Note: the PDK is modified. The flow below ran on ASAP7 with modified .lib files, in which the cells' delays, pin capacitances and power were randomly rescaled. The results are therefore not those of the original ASAP7. The other PDK files (.lef, .gds, wire RC) are unchanged.

File: src/rtl/hazard_pkg.sv
// Shared types and constants for the pipeline hazard controller.
package hazard_pkg;

   typedef enum logic [1:0] {
      RUN      = 2'd0,
      MEM_WAIT = 2'd1,
      ERR      = 2'd2
   } state_t;

   localparam logic [4:0] REG_ZERO = 5'd0;

endpackage

File: src/rtl/load_use_detect.sv
// Combinational load-use comparator: flags an ID source that depends on the load in EX.
import hazard_pkg::*;

module load_use_detect (
   input  logic       ex_mem_read,
   input  logic [4:0] ex_rt,
   input  logic [4:0] id_rs,
   input  logic [4:0] id_rt,
   input  logic       id_uses_rt,
   output logic       lu
);

   // $zero is never a real dependency even if a load targets it.
   assign lu = ex_mem_read && (ex_rt != REG_ZERO) &&
               ((ex_rt == id_rs) || (id_uses_rt && (ex_rt == id_rt)));

endmodule

File: src/rtl/hazard_ctrl.sv
// Pipeline stall/flush controller with memory-wait watchdog.
// Optional HAZARD_STATS_EN adds stall_cnt / flush_cnt statistics ports.
import hazard_pkg::*;

module hazard_ctrl #(
   parameter int unsigned MEM_TIMEOUT = 16
) (
   input  logic        clk,
   input  logic        rst,
   input  logic [4:0]  id_rs,
   input  logic [4:0]  id_rt,
   input  logic        id_uses_rt,
   input  logic        ex_mem_read,
   input  logic [4:0]  ex_rt,
   input  logic        ex_branch_taken,
   input  logic        mem_busy,
   output logic        pc_write,
   output logic        if_id_write,
   output logic        if_id_flush,
   output logic        id_ex_flush,
   output logic        back_write,
   output logic        err
`ifdef HAZARD_STATS_EN
   ,
   output logic [31:0] stall_cnt,
   output logic [31:0] flush_cnt
`endif
);

   localparam int unsigned CW = $clog2(MEM_TIMEOUT + 1);
   localparam logic [CW-1:0] TIMEOUT = CW'(MEM_TIMEOUT);

   state_t        state;
   logic [CW-1:0] wait_cnt;
   logic          lu;

   load_use_detect u_lu (
      .ex_mem_read (ex_mem_read),
      .ex_rt       (ex_rt),
      .id_rs       (id_rs),
      .id_rt       (id_rt),
      .id_uses_rt  (id_uses_rt),
      .lu          (lu)
   );

   always_ff @(posedge clk or posedge rst) begin
      if (rst) begin
         state    <= RUN;
         wait_cnt <= '0;
      end else begin
         unique case (state)
            RUN: begin
               if (mem_busy) begin
                  state    <= MEM_WAIT;
                  wait_cnt <= CW'(1);
               end
            end
            MEM_WAIT: begin
               if (!mem_busy) begin
                  state    <= RUN;
                  wait_cnt <= '0;
               end else if (wait_cnt < TIMEOUT) begin
                  wait_cnt <= wait_cnt + CW'(1);
               end else begin
                  state <= ERR;
               end
            end
            ERR: state <= ERR;
            default: begin
               state    <= RUN;
               wait_cnt <= '0;
            end
         endcase
      end
   end

   // RUN and MEM_WAIT share the priority list; MEM_WAIT only differs in next state.
   always_comb begin
      pc_write    = 1'b0;
      if_id_write = 1'b0;
      if_id_flush = 1'b0;
      id_ex_flush = 1'b0;
      back_write  = 1'b0;
      err         = (state == ERR);
      if (!rst && (state != ERR) && !mem_busy) begin
         if (ex_branch_taken) begin
            pc_write    = 1'b1;
            if_id_write = 1'b1;
            if_id_flush = 1'b1;
            id_ex_flush = 1'b1;
            back_write  = 1'b1;
         end else if (lu) begin
            id_ex_flush = 1'b1;
            back_write  = 1'b1;
         end else begin
            pc_write    = 1'b1;
            if_id_write = 1'b1;
            back_write  = 1'b1;
         end
      end
   end

`ifdef HAZARD_STATS_EN
   always_ff @(posedge clk or posedge rst) begin
      if (rst) begin
         stall_cnt <= '0;
         flush_cnt <= '0;
      end else begin
         if (!pc_write && (state != ERR))
            stall_cnt <= stall_cnt + 32'd1;
         if (if_id_flush)
            flush_cnt <= flush_cnt + 32'd1;
      end
   end
`endif

endmodule

File: config.mk
export PLATFORM = asap7
export DESIGN_NAME = hazard_ctrl
export DESIGN_NICKNAME = d
export VERILOG_FILES = /design/src/rtl/hazard_pkg.sv /design/src/rtl/load_use_detect.sv /design/src/rtl/hazard_ctrl.sv
export SDC_FILE = /design/constraint.sdc
export NUM_CORES = 1
export LEC_CHECK = 0
export BC_NLDM_LIB_FILES = /design/modified/asap7sc7p5t_AO_RVT_FF_nldm_211120.lib /design/modified/asap7sc7p5t_INVBUF_RVT_FF_nldm_220122.lib /design/modified/asap7sc7p5t_OA_RVT_FF_nldm_211120.lib /design/modified/asap7sc7p5t_SIMPLE_RVT_FF_nldm_211120.lib /design/modified/asap7sc7p5t_SEQ_RVT_FF_nldm_220123.lib
export BUFFER_PORTS_ARGS = -buffer_cell BUFx2_ASAP7_75t_R
export CAP_MARGIN = 20
export CORE_MARGIN = 3
export CORE_UTILIZATION = 44
export CORNER = BC
export CTS_CLUSTER_DIAMETER = 30
export DETAILED_ROUTE_END_ITERATION = 10
export GPL_TIMING_DRIVEN = 1
export PLACE_DENSITY = 0.78
export SYNTH_ARGS = -nofsm -noshare
export SYNTH_HDL_FRONTEND = slang
export SYNTH_SLANG_ARGS = --single-unit
File: constraint.sdc
# times in ps, capacitances in fF
create_clock -name clk -period 197 [get_ports clk]
set_clock_uncertainty 15 [all_clocks]
set_input_delay 9.85 -clock clk [delete_from_list [all_inputs] [get_ports clk]]
set_output_delay 9.85 -clock clk [all_outputs]
set_load 5 [all_outputs]
File: asap7_excerpts/config.mk
# From asap7/config.mk (excerpt)
# The design's config.mk overrides what is set with ?=.
export DONT_USE_CELLS          = *x1p*_ASAP7* *xp*_ASAP7*
export DONT_USE_CELLS          += SDF* ICG*
export IO_PLACER_H             ?= M4
export IO_PLACER_V             ?= M5
export PLACE_DENSITY ?= 0.60
export MIN_ROUTING_LAYER       ?= M2
export MIN_CLK_ROUTING_LAYER   ?= M4
export MAX_ROUTING_LAYER       ?= M7
File: asap7_excerpts/tech.lef
# From asap7/lef/asap7_tech_1x_201209.lef (excerpt)
LAYER M1
  TYPE ROUTING ;
  DIRECTION VERTICAL ;
  PITCH 0.036 ;
  WIDTH 0.018 ;
END M1
LAYER M2
  TYPE ROUTING ;
  DIRECTION HORIZONTAL ;
  WIDTH 0.018 ;
  PITCH 0.045 0.036 ;
END M2
LAYER M3
  TYPE ROUTING ;
  DIRECTION VERTICAL ;
  PITCH 0.036 ;
  WIDTH 0.018 ;
END M3
LAYER M4
  TYPE ROUTING ;
  DIRECTION HORIZONTAL ;
  PITCH 0.048 ;
  WIDTH 0.024 ;
END M4
LAYER M5
  TYPE ROUTING ;
  DIRECTION VERTICAL ;
  PITCH 0.048 ;
  WIDTH 0.024 ;
END M5
LAYER M6
  TYPE ROUTING ;
  DIRECTION HORIZONTAL ;
  PITCH 0.064 ;
  WIDTH 0.032 ;
END M6
LAYER M7
  TYPE ROUTING ;
  DIRECTION VERTICAL ;
  PITCH 0.064 ;
  WIDTH 0.032 ;
  TYPE ROUTING ;
  DIRECTION VERTICAL ;
END M7
# From asap7/lef/asap7sc7p5t_28_R_1x_220121a.lef (excerpt)
SITE asap7sc7p5t
  CLASS CORE ;
  SIZE 0.054 BY 0.270 ;
END asap7sc7p5t
File: asap7_excerpts/setRC.tcl
# From asap7/setRC.tcl (excerpt)
# Resistance in kohm and capacitance in fF, per um of wire. Final timing uses extracted values instead.
set_layer_rc -layer M2 -resistance 4.62311E-02 -capacitance 1.84542E-01
set_layer_rc -layer M3 -resistance 3.63251E-02 -capacitance 1.53955E-01
set_layer_rc -layer M4 -resistance 2.03083E-02 -capacitance 1.89434E-01
set_layer_rc -layer M5 -resistance 1.93005E-02 -capacitance 1.71593E-01
set_layer_rc -layer M6 -resistance 1.18619E-02 -capacitance 1.76146E-01
set_layer_rc -layer M7 -resistance 1.25311E-02 -capacitance 1.47030E-01
set_wire_rc -signal -resistance 3.23151E-02 -capacitance 1.73323E-01
set_wire_rc -clock -resistance 5.13971E-02 -capacitance 1.44549E-01
File: asap7_excerpts/modified/cells.lib
/* Modified .lib (not the original ASAP7 values) */
/* An excerpt, not the whole library; the values are the modified ones that the flow read. It holds,
   for a selection of cell families, the type with the most instances after synthesis of run 1. It
   also covers part of the worst setup path after layout of run 1. Some of that path's arcs have
   their delay table, with only the index points near the path's slews and loads. Further tables are
   examples, with their first few index points only. Units and nominal conditions, the same in each
   file, are given once. Everything else is left out. */
/* /design/modified/asap7sc7p5t_AO_RVT_FF_nldm_211120.lib (modified) */
library (asap7sc7p5t_AO_RVT_FF_nldm_211120) {
  delay_model : table_lookup;
  capacitive_load_unit (1,ff);
  leakage_power_unit : "1pW";
  time_unit : "1ps";
  voltage_unit : "1V";
  input_threshold_pct_fall : 50;
  input_threshold_pct_rise : 50;
  nom_voltage : 0.77;
  output_threshold_pct_fall : 50;
  output_threshold_pct_rise : 50;
  slew_lower_threshold_pct_fall : 10;
  slew_lower_threshold_pct_rise : 10;
  slew_upper_threshold_pct_fall : 90;
  slew_upper_threshold_pct_rise : 90;
  lu_table_template (delay_template_7x7_x1) {
    variable_1 : input_net_transition;
    variable_2 : total_output_net_capacitance;
  }
  power_lut_template (power_template_7x7_x1) {
    variable_1 : input_transition_time;
    variable_2 : total_output_net_capacitance;
  }
  cell (AO21x2_ASAP7_75t_R) {
    area : 0.10206;
    pin (Y) {
      direction : output;
      function : "(A1 * A2) + (B)";
      max_capacitance : 92.16;
      timing () {
        related_pin : "A1";
        timing_sense : positive_unate;
        timing_type : combinational;
        cell_rise (delay_template_7x7_x1) {
          index_1 ("10, 20, 40");
          index_2 ("1.44, 2.88, 5.76");
          values ( \
            "12.8849, 14.9347, 18.4623", \
            "14.2977, 16.3435, 19.8724", \
            "16.369, 18.4506, 22.0514" \
          );
        }
      }
    }
    pin (A1) {
      direction : input;
      capacitance : 0.768347;
    }
    pin (A2) {
      direction : input;
      capacitance : 0.788092;
    }
    pin (B) {
      direction : input;
      capacitance : 0.788406;
    }
  }
  cell (AOI211x1_ASAP7_75t_R) {
    area : 0.17496;
    leakage_power () {
      value : 38.5378;
    }
    pin (Y) {
      direction : output;
      function : "(!A1 * !B * !C) + (!A2 * !B * !C)";
      max_capacitance : 46.08;
      internal_power () {
        related_pin : "C";
        when : "(!A1 * !A2 * !B)";
        rise_power (power_template_7x7_x1) {
          index_1 ("5, 10, 20");
          index_2 ("0.72, 1.44, 2.88");
          values ( \
            "0.279696, 0.284573, 0.288966", \
            "0.273457, 0.276769, 0.281296", \
            "0.272205, 0.27367, 0.278833" \
          );
        }
      }
    }
    pin (A1) {
      direction : input;
      capacitance : 1.13555;
    }
    pin (A2) {
      direction : input;
      capacitance : 1.23628;
    }
    pin (B) {
      direction : input;
      capacitance : 1.20909;
    }
    pin (C) {
      direction : input;
      capacitance : 1.314;
    }
  }
}
/* /design/modified/asap7sc7p5t_INVBUF_RVT_FF_nldm_220122.lib (modified) */
library (asap7sc7p5t_INVBUF_RVT_FF_nldm_211120) {
  lu_table_template (delay_template_7x7_x1) {
    variable_1 : input_net_transition;
    variable_2 : total_output_net_capacitance;
  }
  cell (BUFx2_ASAP7_75t_R) {
    area : 0.0729;
    leakage_power () {
      value : 37.4008;
    }
    pin (Y) {
      direction : output;
      function : "A";
      max_capacitance : 92.16;
    }
    pin (A) {
      direction : input;
      capacitance : 0.525108;
    }
  }
  cell (BUFx6f_ASAP7_75t_R) {
    area : 0.1458;
    pin (Y) {
      direction : output;
      function : "A";
      max_capacitance : 184.32;
      timing () {
        related_pin : "A";
        timing_sense : positive_unate;
        timing_type : combinational;
        cell_rise (delay_template_7x7_x1) {
          index_1 ("5, 10, 20");
          index_2 ("2.88, 5.76");
          values ( \
            "13.7509, 15.8403", \
            "15.6889, 17.7677", \
            "18.8072, 20.9101" \
          );
        }
      }
    }
    pin (A) {
      direction : input;
      capacitance : 1.21318;
    }
  }
  cell (INVx1_ASAP7_75t_R) {
    area : 0.04374;
    leakage_power () {
      value : 13.6988;
    }
    pin (Y) {
      direction : output;
      function : "!A";
      max_capacitance : 46.08;
    }
    pin (A) {
      direction : input;
      capacitance : 0.670042;
    }
  }
  cell (INVx2_ASAP7_75t_R) {
    area : 0.05832;
    pin (Y) {
      direction : output;
      function : "!A";
      max_capacitance : 92.16;
      timing () {
        related_pin : "A";
        timing_sense : negative_unate;
        timing_type : combinational;
        cell_fall (delay_template_7x7_x1) {
          index_1 ("20, 40");
          index_2 ("1.44, 2.88");
          values ( \
            "9.83898, 13.7839", \
            "12.3476, 17.6789" \
          );
        }
      }
    }
    pin (A) {
      direction : input;
      capacitance : 1.29404;
    }
  }
}
/* /design/modified/asap7sc7p5t_OA_RVT_FF_nldm_211120.lib (modified) */
library (asap7sc7p5t_OA_RVT_FF_nldm_211120) {
  lu_table_template (delay_template_7x7_x1) {
    variable_1 : input_net_transition;
    variable_2 : total_output_net_capacitance;
  }
  cell (OA21x2_ASAP7_75t_R) {
    area : 0.10206;
    leakage_power () {
      value : 52.0929;
    }
    pin (Y) {
      direction : output;
      function : "(A1 * B) + (A2 * B)";
      max_capacitance : 92.16;
      timing () {
        related_pin : "A1";
        timing_sense : positive_unate;
        timing_type : combinational;
        cell_rise (delay_template_7x7_x1) {
          index_1 ("5, 10");
          index_2 ("1.44, 2.88");
          values ( \
            "13.4131, 15.5833", \
            "14.6664, 16.8371" \
          );
        }
      }
    }
    pin (A1) {
      direction : input;
      capacitance : 0.507053;
    }
    pin (A2) {
      direction : input;
      capacitance : 0.531762;
    }
    pin (B) {
      direction : input;
      capacitance : 0.521783;
    }
  }
}
/* /design/modified/asap7sc7p5t_SIMPLE_RVT_FF_nldm_211120.lib (modified) */
library (asap7sc7p5t_SIMPLE_RVT_FF_nldm_250407) {
  lu_table_template (delay_template_7x7) {
    variable_1 : input_net_transition;
    variable_2 : total_output_net_capacitance;
  }
  power_lut_template (power_template_7x7) {
    variable_1 : input_transition_time;
    variable_2 : total_output_net_capacitance;
  }
  cell (AND3x1_ASAP7_75t_R) {
    area : 0.08748;
    cell_leakage_power : 30.3067;
    leakage_power () {
      value : 30.3067;
    }
    pin (Y) {
      direction : output;
      function : "(A * B * C)";
      max_capacitance : 46.08;
      timing () {
        related_pin : "B";
        timing_sense : positive_unate;
        timing_type : combinational;
        cell_rise (delay_template_7x7) {
          index_1 ("20, 40");
          index_2 ("0.72, 1.44, 2.88");
          values ( \
            "28.5858, 32.3984, 38.9134", \
            "32.5281, 36.4436, 43.1075" \
          );
        }
      }
    }
    pin (A) {
      direction : input;
      capacitance : 0.777453;
    }
    pin (B) {
      direction : input;
      capacitance : 0.728812;
    }
    pin (C) {
      direction : input;
      capacitance : 0.768046;
    }
  }
  cell (NAND2x1_ASAP7_75t_R) {
    area : 0.08748;
    cell_leakage_power : 58.4182;
    leakage_power () {
      value : 58.4182;
    }
    pin (Y) {
      direction : output;
      function : "(!A) + (!B)";
      max_capacitance : 46.08;
      timing () {
        related_pin : "A";
        timing_sense : negative_unate;
        timing_type : combinational;
        cell_rise (delay_template_7x7) {
          index_1 ("5, 10");
          index_2 ("0.72, 1.44");
          values ( \
            "9.46103, 11.9038", \
            "11.4607, 13.918" \
          );
        }
      }
    }
    pin (A) {
      direction : input;
      capacitance : 1.06819;
    }
    pin (B) {
      direction : input;
      capacitance : 1.06974;
    }
  }
  cell (NOR2x1_ASAP7_75t_R) {
    area : 0.08748;
    cell_leakage_power : 17.8904;
    leakage_power () {
      value : 17.8904;
    }
    pin (Y) {
      direction : output;
      function : "(!A * !B)";
      max_capacitance : 46.08;
      timing () {
        related_pin : "A";
        timing_sense : negative_unate;
        timing_type : combinational;
        cell_rise (delay_template_7x7) {
          index_1 ("5, 10, 20");
          index_2 ("0.72, 1.44, 2.88");
          values ( \
            "7.13901, 9.12662, 13.0141", \
            "8.42133, 10.4724, 14.3794", \
            "10.0734, 12.5188, 16.8601" \
          );
        }
      }
    }
    pin (A) {
      direction : input;
      capacitance : 1.1657;
    }
    pin (B) {
      direction : input;
      capacitance : 1.18148;
    }
  }
  cell (OR4x1_ASAP7_75t_R) {
    area : 0.10206;
    cell_leakage_power : 41.657;
    leakage_power () {
      value : 41.657;
    }
    pin (Y) {
      direction : output;
      function : "(A) + (B) + (C) + (D)";
      max_capacitance : 46.08;
      timing () {
        related_pin : "A";
        timing_sense : positive_unate;
        timing_type : combinational;
        cell_rise (delay_template_7x7) {
          index_1 ("5, 10");
          index_2 ("0.72, 1.44, 2.88");
          values ( \
            "12.1836, 14.6992, 19.417", \
            "13.9244, 16.4431, 21.1746" \
          );
        }
      }
    }
    pin (A) {
      direction : input;
      capacitance : 0.617514;
    }
    pin (B) {
      direction : input;
      capacitance : 0.576826;
    }
    pin (C) {
      direction : input;
      capacitance : 0.575594;
    }
    pin (D) {
      direction : input;
      capacitance : 0.592616;
    }
  }
  cell (TIEHIx1_ASAP7_75t_R) {
    area : 0.04374;
    cell_leakage_power : 0.354587;
    leakage_power () {
      value : 0.354587;
    }
    pin (H) {
      direction : output;
      function : "1";
    }
  }
  cell (XNOR2x2_ASAP7_75t_R) {
    area : 0.16038;
    cell_leakage_power : 117.317;
    leakage_power () {
      value : 117.317;
    }
    pin (Y) {
      direction : output;
      function : "(A * B) + (!A * !B)";
      max_capacitance : 92.16;
      timing () {
        related_pin : "A";
        timing_sense : non_unate;
        timing_type : combinational;
        cell_rise (delay_template_7x7) {
          index_1 ("5, 10");
          index_2 ("1.44, 2.88");
          values ( \
            "23.2235, 25.763", \
            "24.5176, 27.0631" \
          );
        }
      }
      internal_power () {
        related_pin : "B";
        rise_power (power_template_7x7) {
          index_1 ("5, 10");
          index_2 ("1.44, 2.88");
          values ( \
            "1.40939, 1.43163", \
            "1.39592, 1.41683" \
          );
        }
      }
    }
    pin (A) {
      direction : input;
      capacitance : 0.963194;
    }
    pin (B) {
      direction : input;
      capacitance : 0.902763;
    }
  }
}
/* /design/modified/asap7sc7p5t_SEQ_RVT_FF_nldm_220123.lib (modified) */
library (asap7sc7p5t_SEQ_RVT_FF_nldm_220123) {
  lu_table_template (delay_template_7x7) {
    variable_1 : input_net_transition;
    variable_2 : total_output_net_capacitance;
  }
  power_lut_template (passive_power_template_7x1) {
    variable_1 : input_transition_time;
  }
  cell (DFFASRHQNx1_ASAP7_75t_R) {
    area : 0.37908;
    leakage_power () {
      value : 127.75;
    }
    pin (QN) {
      direction : output;
      function : "IQN";
      max_capacitance : 46.08;
      timing () {
        related_pin : "CLK";
        timing_sense : non_unate;
        timing_type : rising_edge;
        cell_rise (delay_template_7x7) {
          index_1 ("10, 20, 40");
          index_2 ("0.72, 1.44, 2.88");
          values ( \
            "54.6118, 59.6414, 67.9234", \
            "58.4569, 63.4871, 71.7684", \
            "64.0524, 69.063, 77.3465" \
          );
        }
      }
    }
    pin (CLK) {
      direction : input;
      capacitance : 0.573593;
      internal_power () {
        when : "(!D * !RESETN * !SETN * !QN)";
        rise_power (passive_power_template_7x1) {
          index_1 ("5, 10, 20");
          values ( \
            "0.384675, 0.379109, 0.373718" \
          );
        }
      }
    }
    pin (D) {
      direction : input;
      capacitance : 0.710709;
    }
    pin (RESETN) {
      direction : input;
      capacitance : 0.915316;
    }
    pin (SETN) {
      direction : input;
      capacitance : 1.32748;
    }
    ff (IQN,IQNN) {
      clear : "!SETN";
      clocked_on : "CLK";
      next_state : "!D";
      preset : "!RESETN";
    }
  }
}
The following results are with the modified .lib, not the original.
; ---- Cells and area after synthesis of run 1, for the excerpt's cell types
[synth_cell_usage]
columns = lib_cell, count, area_um2
row1 = DFFASRHQNx1, 7, 2.654
row2 = XNOR2x2, 7, 1.123
row3 = INVx1, 5, 0.219
row4 = AND3x1, 4, 0.350
row5 = AOI211x1, 3, 0.525
row6 = OA21x2, 3, 0.306
row7 = NAND2x1, 3, 0.262
row8 = NOR2x1, 3, 0.262
row9 = BUFx2, 3, 0.219
row10 = AO21x2, 2, 0.204
row11 = OR4x1, 2, 0.204
row12 = TIEHIx1, 1, 0.044
row13 = types not in the excerpt (13), 20, 2.479
row14 = all cells, 63, 8.850

; ---- Worst setup path after layout of run 1, arc by arc
; Extracted parasitics: loads include the wires, and delays are computed at the effective capacitance, not at the whole load.
[layout_launch]
path_type = flip-flop to output port
launch_clk_at_ps = 34.3
[layout_arcs]
columns = lib_cell, pins, edge_in_out, wire_delay_in_ps, input_slew_ps, fanout, load_cap_fF, cell_delay_ps
row1 = DFFASRHQNx1, CLK to QN, rise to rise, 0.0, 14.9, 2, 2.15, 65.5
row2 = INVx2, A to Y, rise to fall, 0.1, 32.7, 2, 2.88, 16.1
row3 = AOI21x1, A2 to Y, fall to rise, 0.2, 20.3, 3, 3.00, 13.8
row4 = AND3x1, B to Y, rise to rise, 0.3, 20.8, 1, 0.80, 29.2
row5 = AO21x2, A1 to Y, rise to rise, 0.0, 14.0, 1, 1.23, 13.1
row6 = BUFx6f, A to Y, rise to rise, 0.0, 6.3, 1, 5.52, 15.7
[layout_capture]
arrival_time_ps = 189.5
required_time_ps = 172.2
slack_ps = -17.3

The following results are with the modified .lib, not the original.
==> summary.txt, run 1 <==
Setup path
  – CP max FO: 3
  – CP bufs+invs: 2
  – Critical path's largest stage delay: about 66 ps
  – Crit path kind: register to output port
  – Crit. Startpoint: state[1]$_DFFE_PP0P_
  – Critical R2R Capture: wait_cnt[3]$_DFFE_PP0P_
  – CP cell instances: INVx2 > AOI21x1 > AND3x1 > AO21x2 > BUFx6f
  – Startpoint Class: register
  – Worst EP arrival: roughly 190 ps
  – Worst R2R Path Depth: 6
  – Delay-heaviest family, CP: flip-flops
  – R2r setup slk: -11 ps
  – Slowest CP cell: DFFASRHQNx1
  – Worst setup EP type: output port
  – Worst path required time: around 170 ps
  – Critical R2R Launch: state[0]$_DFFE_PP0P_

Synth
  – Mapped Cells: 63
  – #FFs+latches synth: 7
  – Cell area after synthesis: 8.85 um^2
  – Avg Cell Area, Syn: roughly 0.14 um^2
  – YS warnings: 1
  – Post-synthesis xor/xnor area fraction: 0.186
  – Largest cells by area after synthesis: DFFASRHQNx1 (30%), XNOR2x2 (13%), AOI211x1 (5.9%)
  – Simple-gate share of the synthesized area: 0.257
  – Sequential share of the synthesized area: 0.300
  – Distinct cells, synth: 25
  – Top cell type by total area after synthesis: DFFASRHQNx1
  – Compound-Gate Fraction of Synth Area: 0.203
  – Post-synth top area share: 0.300
  – Largest family of logic cells by synthesized area: simple AND/OR/NAND/NOR gates
  – Post-synthesis adder-cell area fraction: 0

Placement
  – DP Cell Count: ~130
  – DP Wirelength: 204 um
  – Placed instance area: approximately 12 um^2
  – Port bufs: 26
  – RePlAce Congestion: approximately 0.47

Floorplan
  – Die area: approximately 110 um^2
  – Die Span Y: about 10 um
  – Chip width: roughly 10 um
  – Initial Utilization: 0.494
  – I/O pin total: 27
  – CORE AREA: 17.9 um^2
  – Rows: 15

Drt
  – Wire per inst: roughly 1.7 um
  – Via count: about 740
  – DRT Pass-1 Iters: 4
  – Detailed Route WL: 241 um
  – Vias/cell: 5.29
  – Final antenna-violating net count: 0
  – DRC viols: 0
  – Detailed Route Iter0 Violations: 1

Outcome
  – Failing checks: setup timing
  – Result of the run: complete, but fails checks

STA
  – Setup violators final: 7
  – Hold Vio Cnt, Final: 0
  – Hold slack: around 6.4 ps
  – Final Critical Period: about 210 ps
  – RSZ-0062 raised after global routing: yes
  – Fin crit share: 1.09
  – Final Max Slew Viols: 0
  – Final WS setup: -17.3 ps
  – Relative slew slack: 0.839
  – TNS Setup: -76.7 ps
  – Max Clock Freq: 4670 MHz
  – Worst slew pin tran: 51.5 ps

Pwr
  – P per Cell Area: approximately 18000 nW/um^2
  – Peak VDD IR: 0.00580 V
  – Post-layout total power: 243 uW
  – Lkg Pwr: ~4.7 nW

Cells and area
  – Layout Cell Area excl Fill: 13.6 um^2
  – Final non-filler cell total: between 100 and 150
  – N_diodes: 0
  – Area grow syn2layout: 53.9%
  – Final #Nets: ~130
  – Share of layout cells above drive strength 1: 0.615

Flow run
  – Max-cap violations: 0

Clocking
  – Maximum root-to-sink buffer count: 2
  – Clock-pin transition on the worst setup and hold timing paths: roughly 15 ps
  – Root buf cell: BUFx2
  – H-tree depth: 1
  – Worst-Skew Late Latency: between 30 and 40 ps
  – CTS tree: done
  – Clock Sinks: 7
  – Number of buffers created by CTS: 3

Global routing
  – GRT Total Usage: 0.0266
  – Vias in the first global route: 773
  – Largest net degree at the start of global routing: 8
  – Global route overflow: 0
  – First-pass GRT wire length: ~360 um

Min path
  – Worst hold path type: input pin to async pin
## logic make-up (layout without fill, tap and decap cells)
kind of cell / count (synthesis) / count (layout)
and+or+nand+nor: 22 / 22
xor gates and xnor gates: 10 / 10
buffers and inverters: 8 / 48
DFF: 7 / 7
other: 1 / 7
AOI/OAI and AO/OA: 15 / 15
## placed cells by master, fill, tap and decap left out, drive strengths merged
cell type and count:
OAI21 1, AND2 4, DFFASRHQN 7, OR4 2, AOI211 3, OR2 2, BUF 43, NOR2 3
AND3 4, TIEHI 7, AOI21 1, INV 5, OA21 3, NAND2 3, AO21 5, OA211 1
OA22 1, OR3 1, XNOR2 10, OR5 1, AND4 1, AND5 1
## Yosys cell counts
master       instances
DFFASRHQNx1          7
XNOR2x2              7
INVx1                5
AND3x1               4
AND2x2               3
AO21x1               3
AOI211x1             3
BUFx2                3
NAND2x1              3
NOR2x1               3
OA21x2               3
XNOR2x1              3
AO21x2               2
OR2x2                2
OR4x1                2
AND2x4               1
AND4x2               1
AND5x2               1
AOI21x1              1
OA211x2              1
OA22x2               1
OAI21x1              1
OR3x1                1
OR5x1                1
TIEHIx1              1
## stage by stage
| stage | utilization | setup slack, ps |
|---|---|---|
| after floorplan | - | 0.663 |
| after global placement | 0.669 | 6.02 |
| after detailed placement | 0.669 | 5.31 |
| after CTS | 0.739 | -17.1 |
| after global routing | 0.759 | -22.1 |
| final | 0.759 | -17.3 |
## power by group
part,switching (mW),internal [mW],total (mW)
clock,0.0217,0.0427,0.0644
sequential,0.0143,0.0652,0.0795
combinational,0.0369,0.0622,0.0991
## layer usage
layer | routed length [um] | global-route usage
M5 | 33 | 0.0219
M7 | 0 | 0
M3 | 102 | 0.0434
M6 | 0 | 0
M4 | 46 | 0.0312
M2 | 58 | 0.0382
## layout make-up
class / instances / area (um^2)
tie: 7 / 0.306
inverter: 5 / 0.233
clock buffer: 4 / 0.321
fill: 87 / 4.32
timing repair buffer: 39 / 3.34
sequential: 7 / 2.65
tap: 30 / 0.875
multi-input combinational: 47 / 5.89
## sequential cells by signal (all words and copies together) (netlist names)
name / cells
state: 2
wait_cnt: 5
## worst max path at each step
| stage | cells past startpoint | endpoint | slack [ps] |
|---|---|---|---|
| 2_1_floorplan | 4 | pc_write | 0.7 |
| 3_3_place_gp | 4 | wait_cnt[1]$_DFFE_PP0P_ | 6 |
| 3_5_place_dp | 4 | wait_cnt[1]$_DFFE_PP0P_ | 5 |
| 4_1_cts | 5 | id_ex_flush | -17 |
| 5_1_grt | 5 | id_ex_flush | -22 |
| 6_report | 5 | id_ex_flush | -17 |
## repair_timing
action                                  4_1_cts  5_1_grt
endpoints found under the setup margin        5        8
gates resized for setup                      12        6
endpoints found under the hold margin         9        0
setup buffers                                 3        2
pin swaps                                     3        1
hold buffers                                  5        0
## worst register-to-register path, delay by kind of cell, from the launching register on
family                 cells  stage delay (ps)
flip-flops                 1               67
buffers and inverters      3               60
AND/OR/NAND/NOR            2               32
AO/OA/AOI/OAI              1               16
Note: power is estimated with default switching activity, not from simulation.
==> inputs of run 2 (changes only) <==
Settings changed: PLACE_DENSITY 0.78 to 0.76, SETUP_SLACK_MARGIN set to 20.0.
The following results are with the modified .lib, not the original.
==> run 2 against run 1 <==
Effect of this change: the flow still finishes with violations (setup timing); die area is the same; cell count grew 2.2%; count of clock-buffer cells in the layout is the same; utilization grew 1.8 points; worst setup slack gained 1.4 ps; sequential share of layout area shrank 0.45 points; sequential power is essentially flat; global-route usage is essentially flat; largest cell class unchanged; largest power group unchanged; highest routed layer unchanged.
==> summary.txt, run 2 (synthesized netlist as in run 1, its figures left out) <==
Placement
  – DP Cell Count: 125
  – DP Wirelength: 202 um
  – RePlAce Congestion: 0.449
  – Port bufs: 26

Clocking
  – H-tree depth: 1
  – Root buf cell: BUFx2
  – Worst-Skew Late Latency: between 30 and 40 ps
  – Clock Sinks: 7
  – CTS tree: done
  – Number of buffers created by CTS: 3
  – Maximum root-to-sink buffer count: 2
  – Clock-pin transition on the worst setup and hold timing paths: between 10 and 15 ps

Cells and area
  – Most common cell after layout, fill and taps aside: BUFx2
  – Largest register FFs: 5
  – Most frequent cells in the layout: BUFx2 (29), BUFx3 (11), XNOR2x2 (7), DFFASRHQNx1 (7), TIEHIx1 (7)
  – Reg with most FFs: wait_cnt
  – Area grow syn2layout: 57.5%
  – Share of layout cells above drive strength 1: 0.643
  – Final non-filler cell total: around 140
  – Final #Nets: 134
  – N_diodes: 0
  – Regs by FF count: wait_cnt (5), state (2)

Global routing
  – Global route overflow: 0
  – Largest net degree at the start of global routing: 8
  – First-pass GRT wire length: 368 um
  – GRT Total Usage: 0.0266
  – Vias in the first global route: 777

Floorplan
  – Initial Utilization: 0.494
  – Rows: 15
  – Chip width: around 10 um
  – CORE AREA: 17.9 um^2
  – Die area: around 110 um^2
  – Die Span Y: about 10 um
  – I/O pin total: 27

STA
  – RSZ-0062 raised after global routing: yes
  – Setup violators final: 4
  – Final Max Slew Viols: 0
  – Fin crit share: 1.08
  – Relative slew slack: 0.834
  – Final Critical Period: between 200 and 250 ps
  – TNS Setup: -37.0 ps
  – Final WS setup: -16.0 ps
  – Worst slew pin tran: 53.3 ps
  – Max Clock Freq: about 4700 MHz
  – Hold Vio Cnt, Final: 0

Outcome
  – Failing checks: setup timing
  – Result of the run: complete, but fails checks

Min path
  – Worst hold path type: input pin to async pin

Flow run
  – Max-cap violations: 0

Pwr
  – Peak VDD IR: 0.00615 V
  – Lkg Pwr: 4.80 nW
  – P per Cell Area: around 18000 nW/um^2

Drt
  – Detailed Route Iter0 Violations: 0
  – Vias/cell: between 5 and 6
  – Final antenna-violating net count: 0
  – DRT Pass-1 Iters: 1
  – Wire per inst: between 1.5 and 2 um
  – DRC viols: 0
  – Via count: between 700 and 800
  – Detailed Route WL: 239 um

Setup path
  – Worst path required time: 172 ps
  – Startpoint Class: register
  – Worst setup EP type: output port
  – Crit path kind: register to output port
  – Worst EP arrival: roughly 190 ps
  – CP max FO: 3
run 2: path summary, 6_finish.rpt:
kind                                          from                       to  slack, ps  depth (start not counted)
max                           state[1]$_DFFE_PP0P_              id_ex_flush        -16                          5
min                                            rst     state[1]$_DFFE_PP0P_          5                          5
max reg2reg                   state[1]$_DFFE_PP0P_  wait_cnt[1]$_DFFE_PP0P_          4                          5
min reg2reg                wait_cnt[3]$_DFFE_PP0P_  wait_cnt[3]$_DFFE_PP0P_         49                          2
max in group asynchronous                      rst  wait_cnt[2]$_DFFE_PP0P_        145                          5
min in group clk                          mem_busy  wait_cnt[0]$_DFFE_PP0P_          8                          4
run 2: metrics by stage:
| stage | instance area, um^2 | setup WS [ps] | power [mW] | hold slack, ps | utilization |
|---|---|---|---|---|---|
| 2_1_floorplan | 9.21 | 0.736 | 0.149 | -14.1 | - |
| 3_3_place_gp | 12.0 | 6.15 | 0.169 | 6.17 | 0.670 |
| 3_5_place_dp | 12.0 | 4.61 | 0.170 | 6.48 | 0.670 |
| 4_1_cts | 13.9 | -17.0 | 0.247 | 4.80 | 0.777 |
| 5_1_grt | 13.9 | -22.1 | 0.255 | 6.47 | 0.777 |
| 6_report | 13.9 | -16.0 | 0.248 | 4.60 | 0.777 |
run 2: per-layer routing:
metal  vias to the layer above  share of wire  GRT usage  routed length (um)
M7                           -              0          0                   0
M6                           0              0          0                   0
M5                           0           0.15     0.0205                  35
M4                          25           0.15     0.0265                  35
M3                          45           0.41     0.0458                  99
M2                         400           0.29     0.0410                  70
M1                         302              -          -                   -
run 2: area by class of cell:
cell class / instances / area [um^2]
multi-input combinational: 47 / 5.95
timing repair buffer: 42 / 3.59
inverter: 5 / 0.248
fill: 98 / 3.99
clock buffer: 4 / 0.321
tap: 30 / 0.875
sequential: 7 / 2.65
tie: 7 / 0.306
run 2: power by group:
group | switching, mW | internal [mW]
Combinational | 0.0379 | 0.0667
Sequential | 0.0143 | 0.0652
Clock | 0.0210 | 0.0427
run 2: timing repair:
item,in CTS,in global routing
resized for setup,16,0
endpoints found under the setup margin,11,11
hold endpoints to repair,9,0
setup buffers,8,0
hold buffers,5,0
pin swaps,11,4
run 2: worst max-delay path, stage by stage (launching register included):
cell	delay (ps)
DFFASRHQNx1	65
INVx2	16
AOI21x1	13
AND3x1	29
AO21x2	13
BUFx6f	16
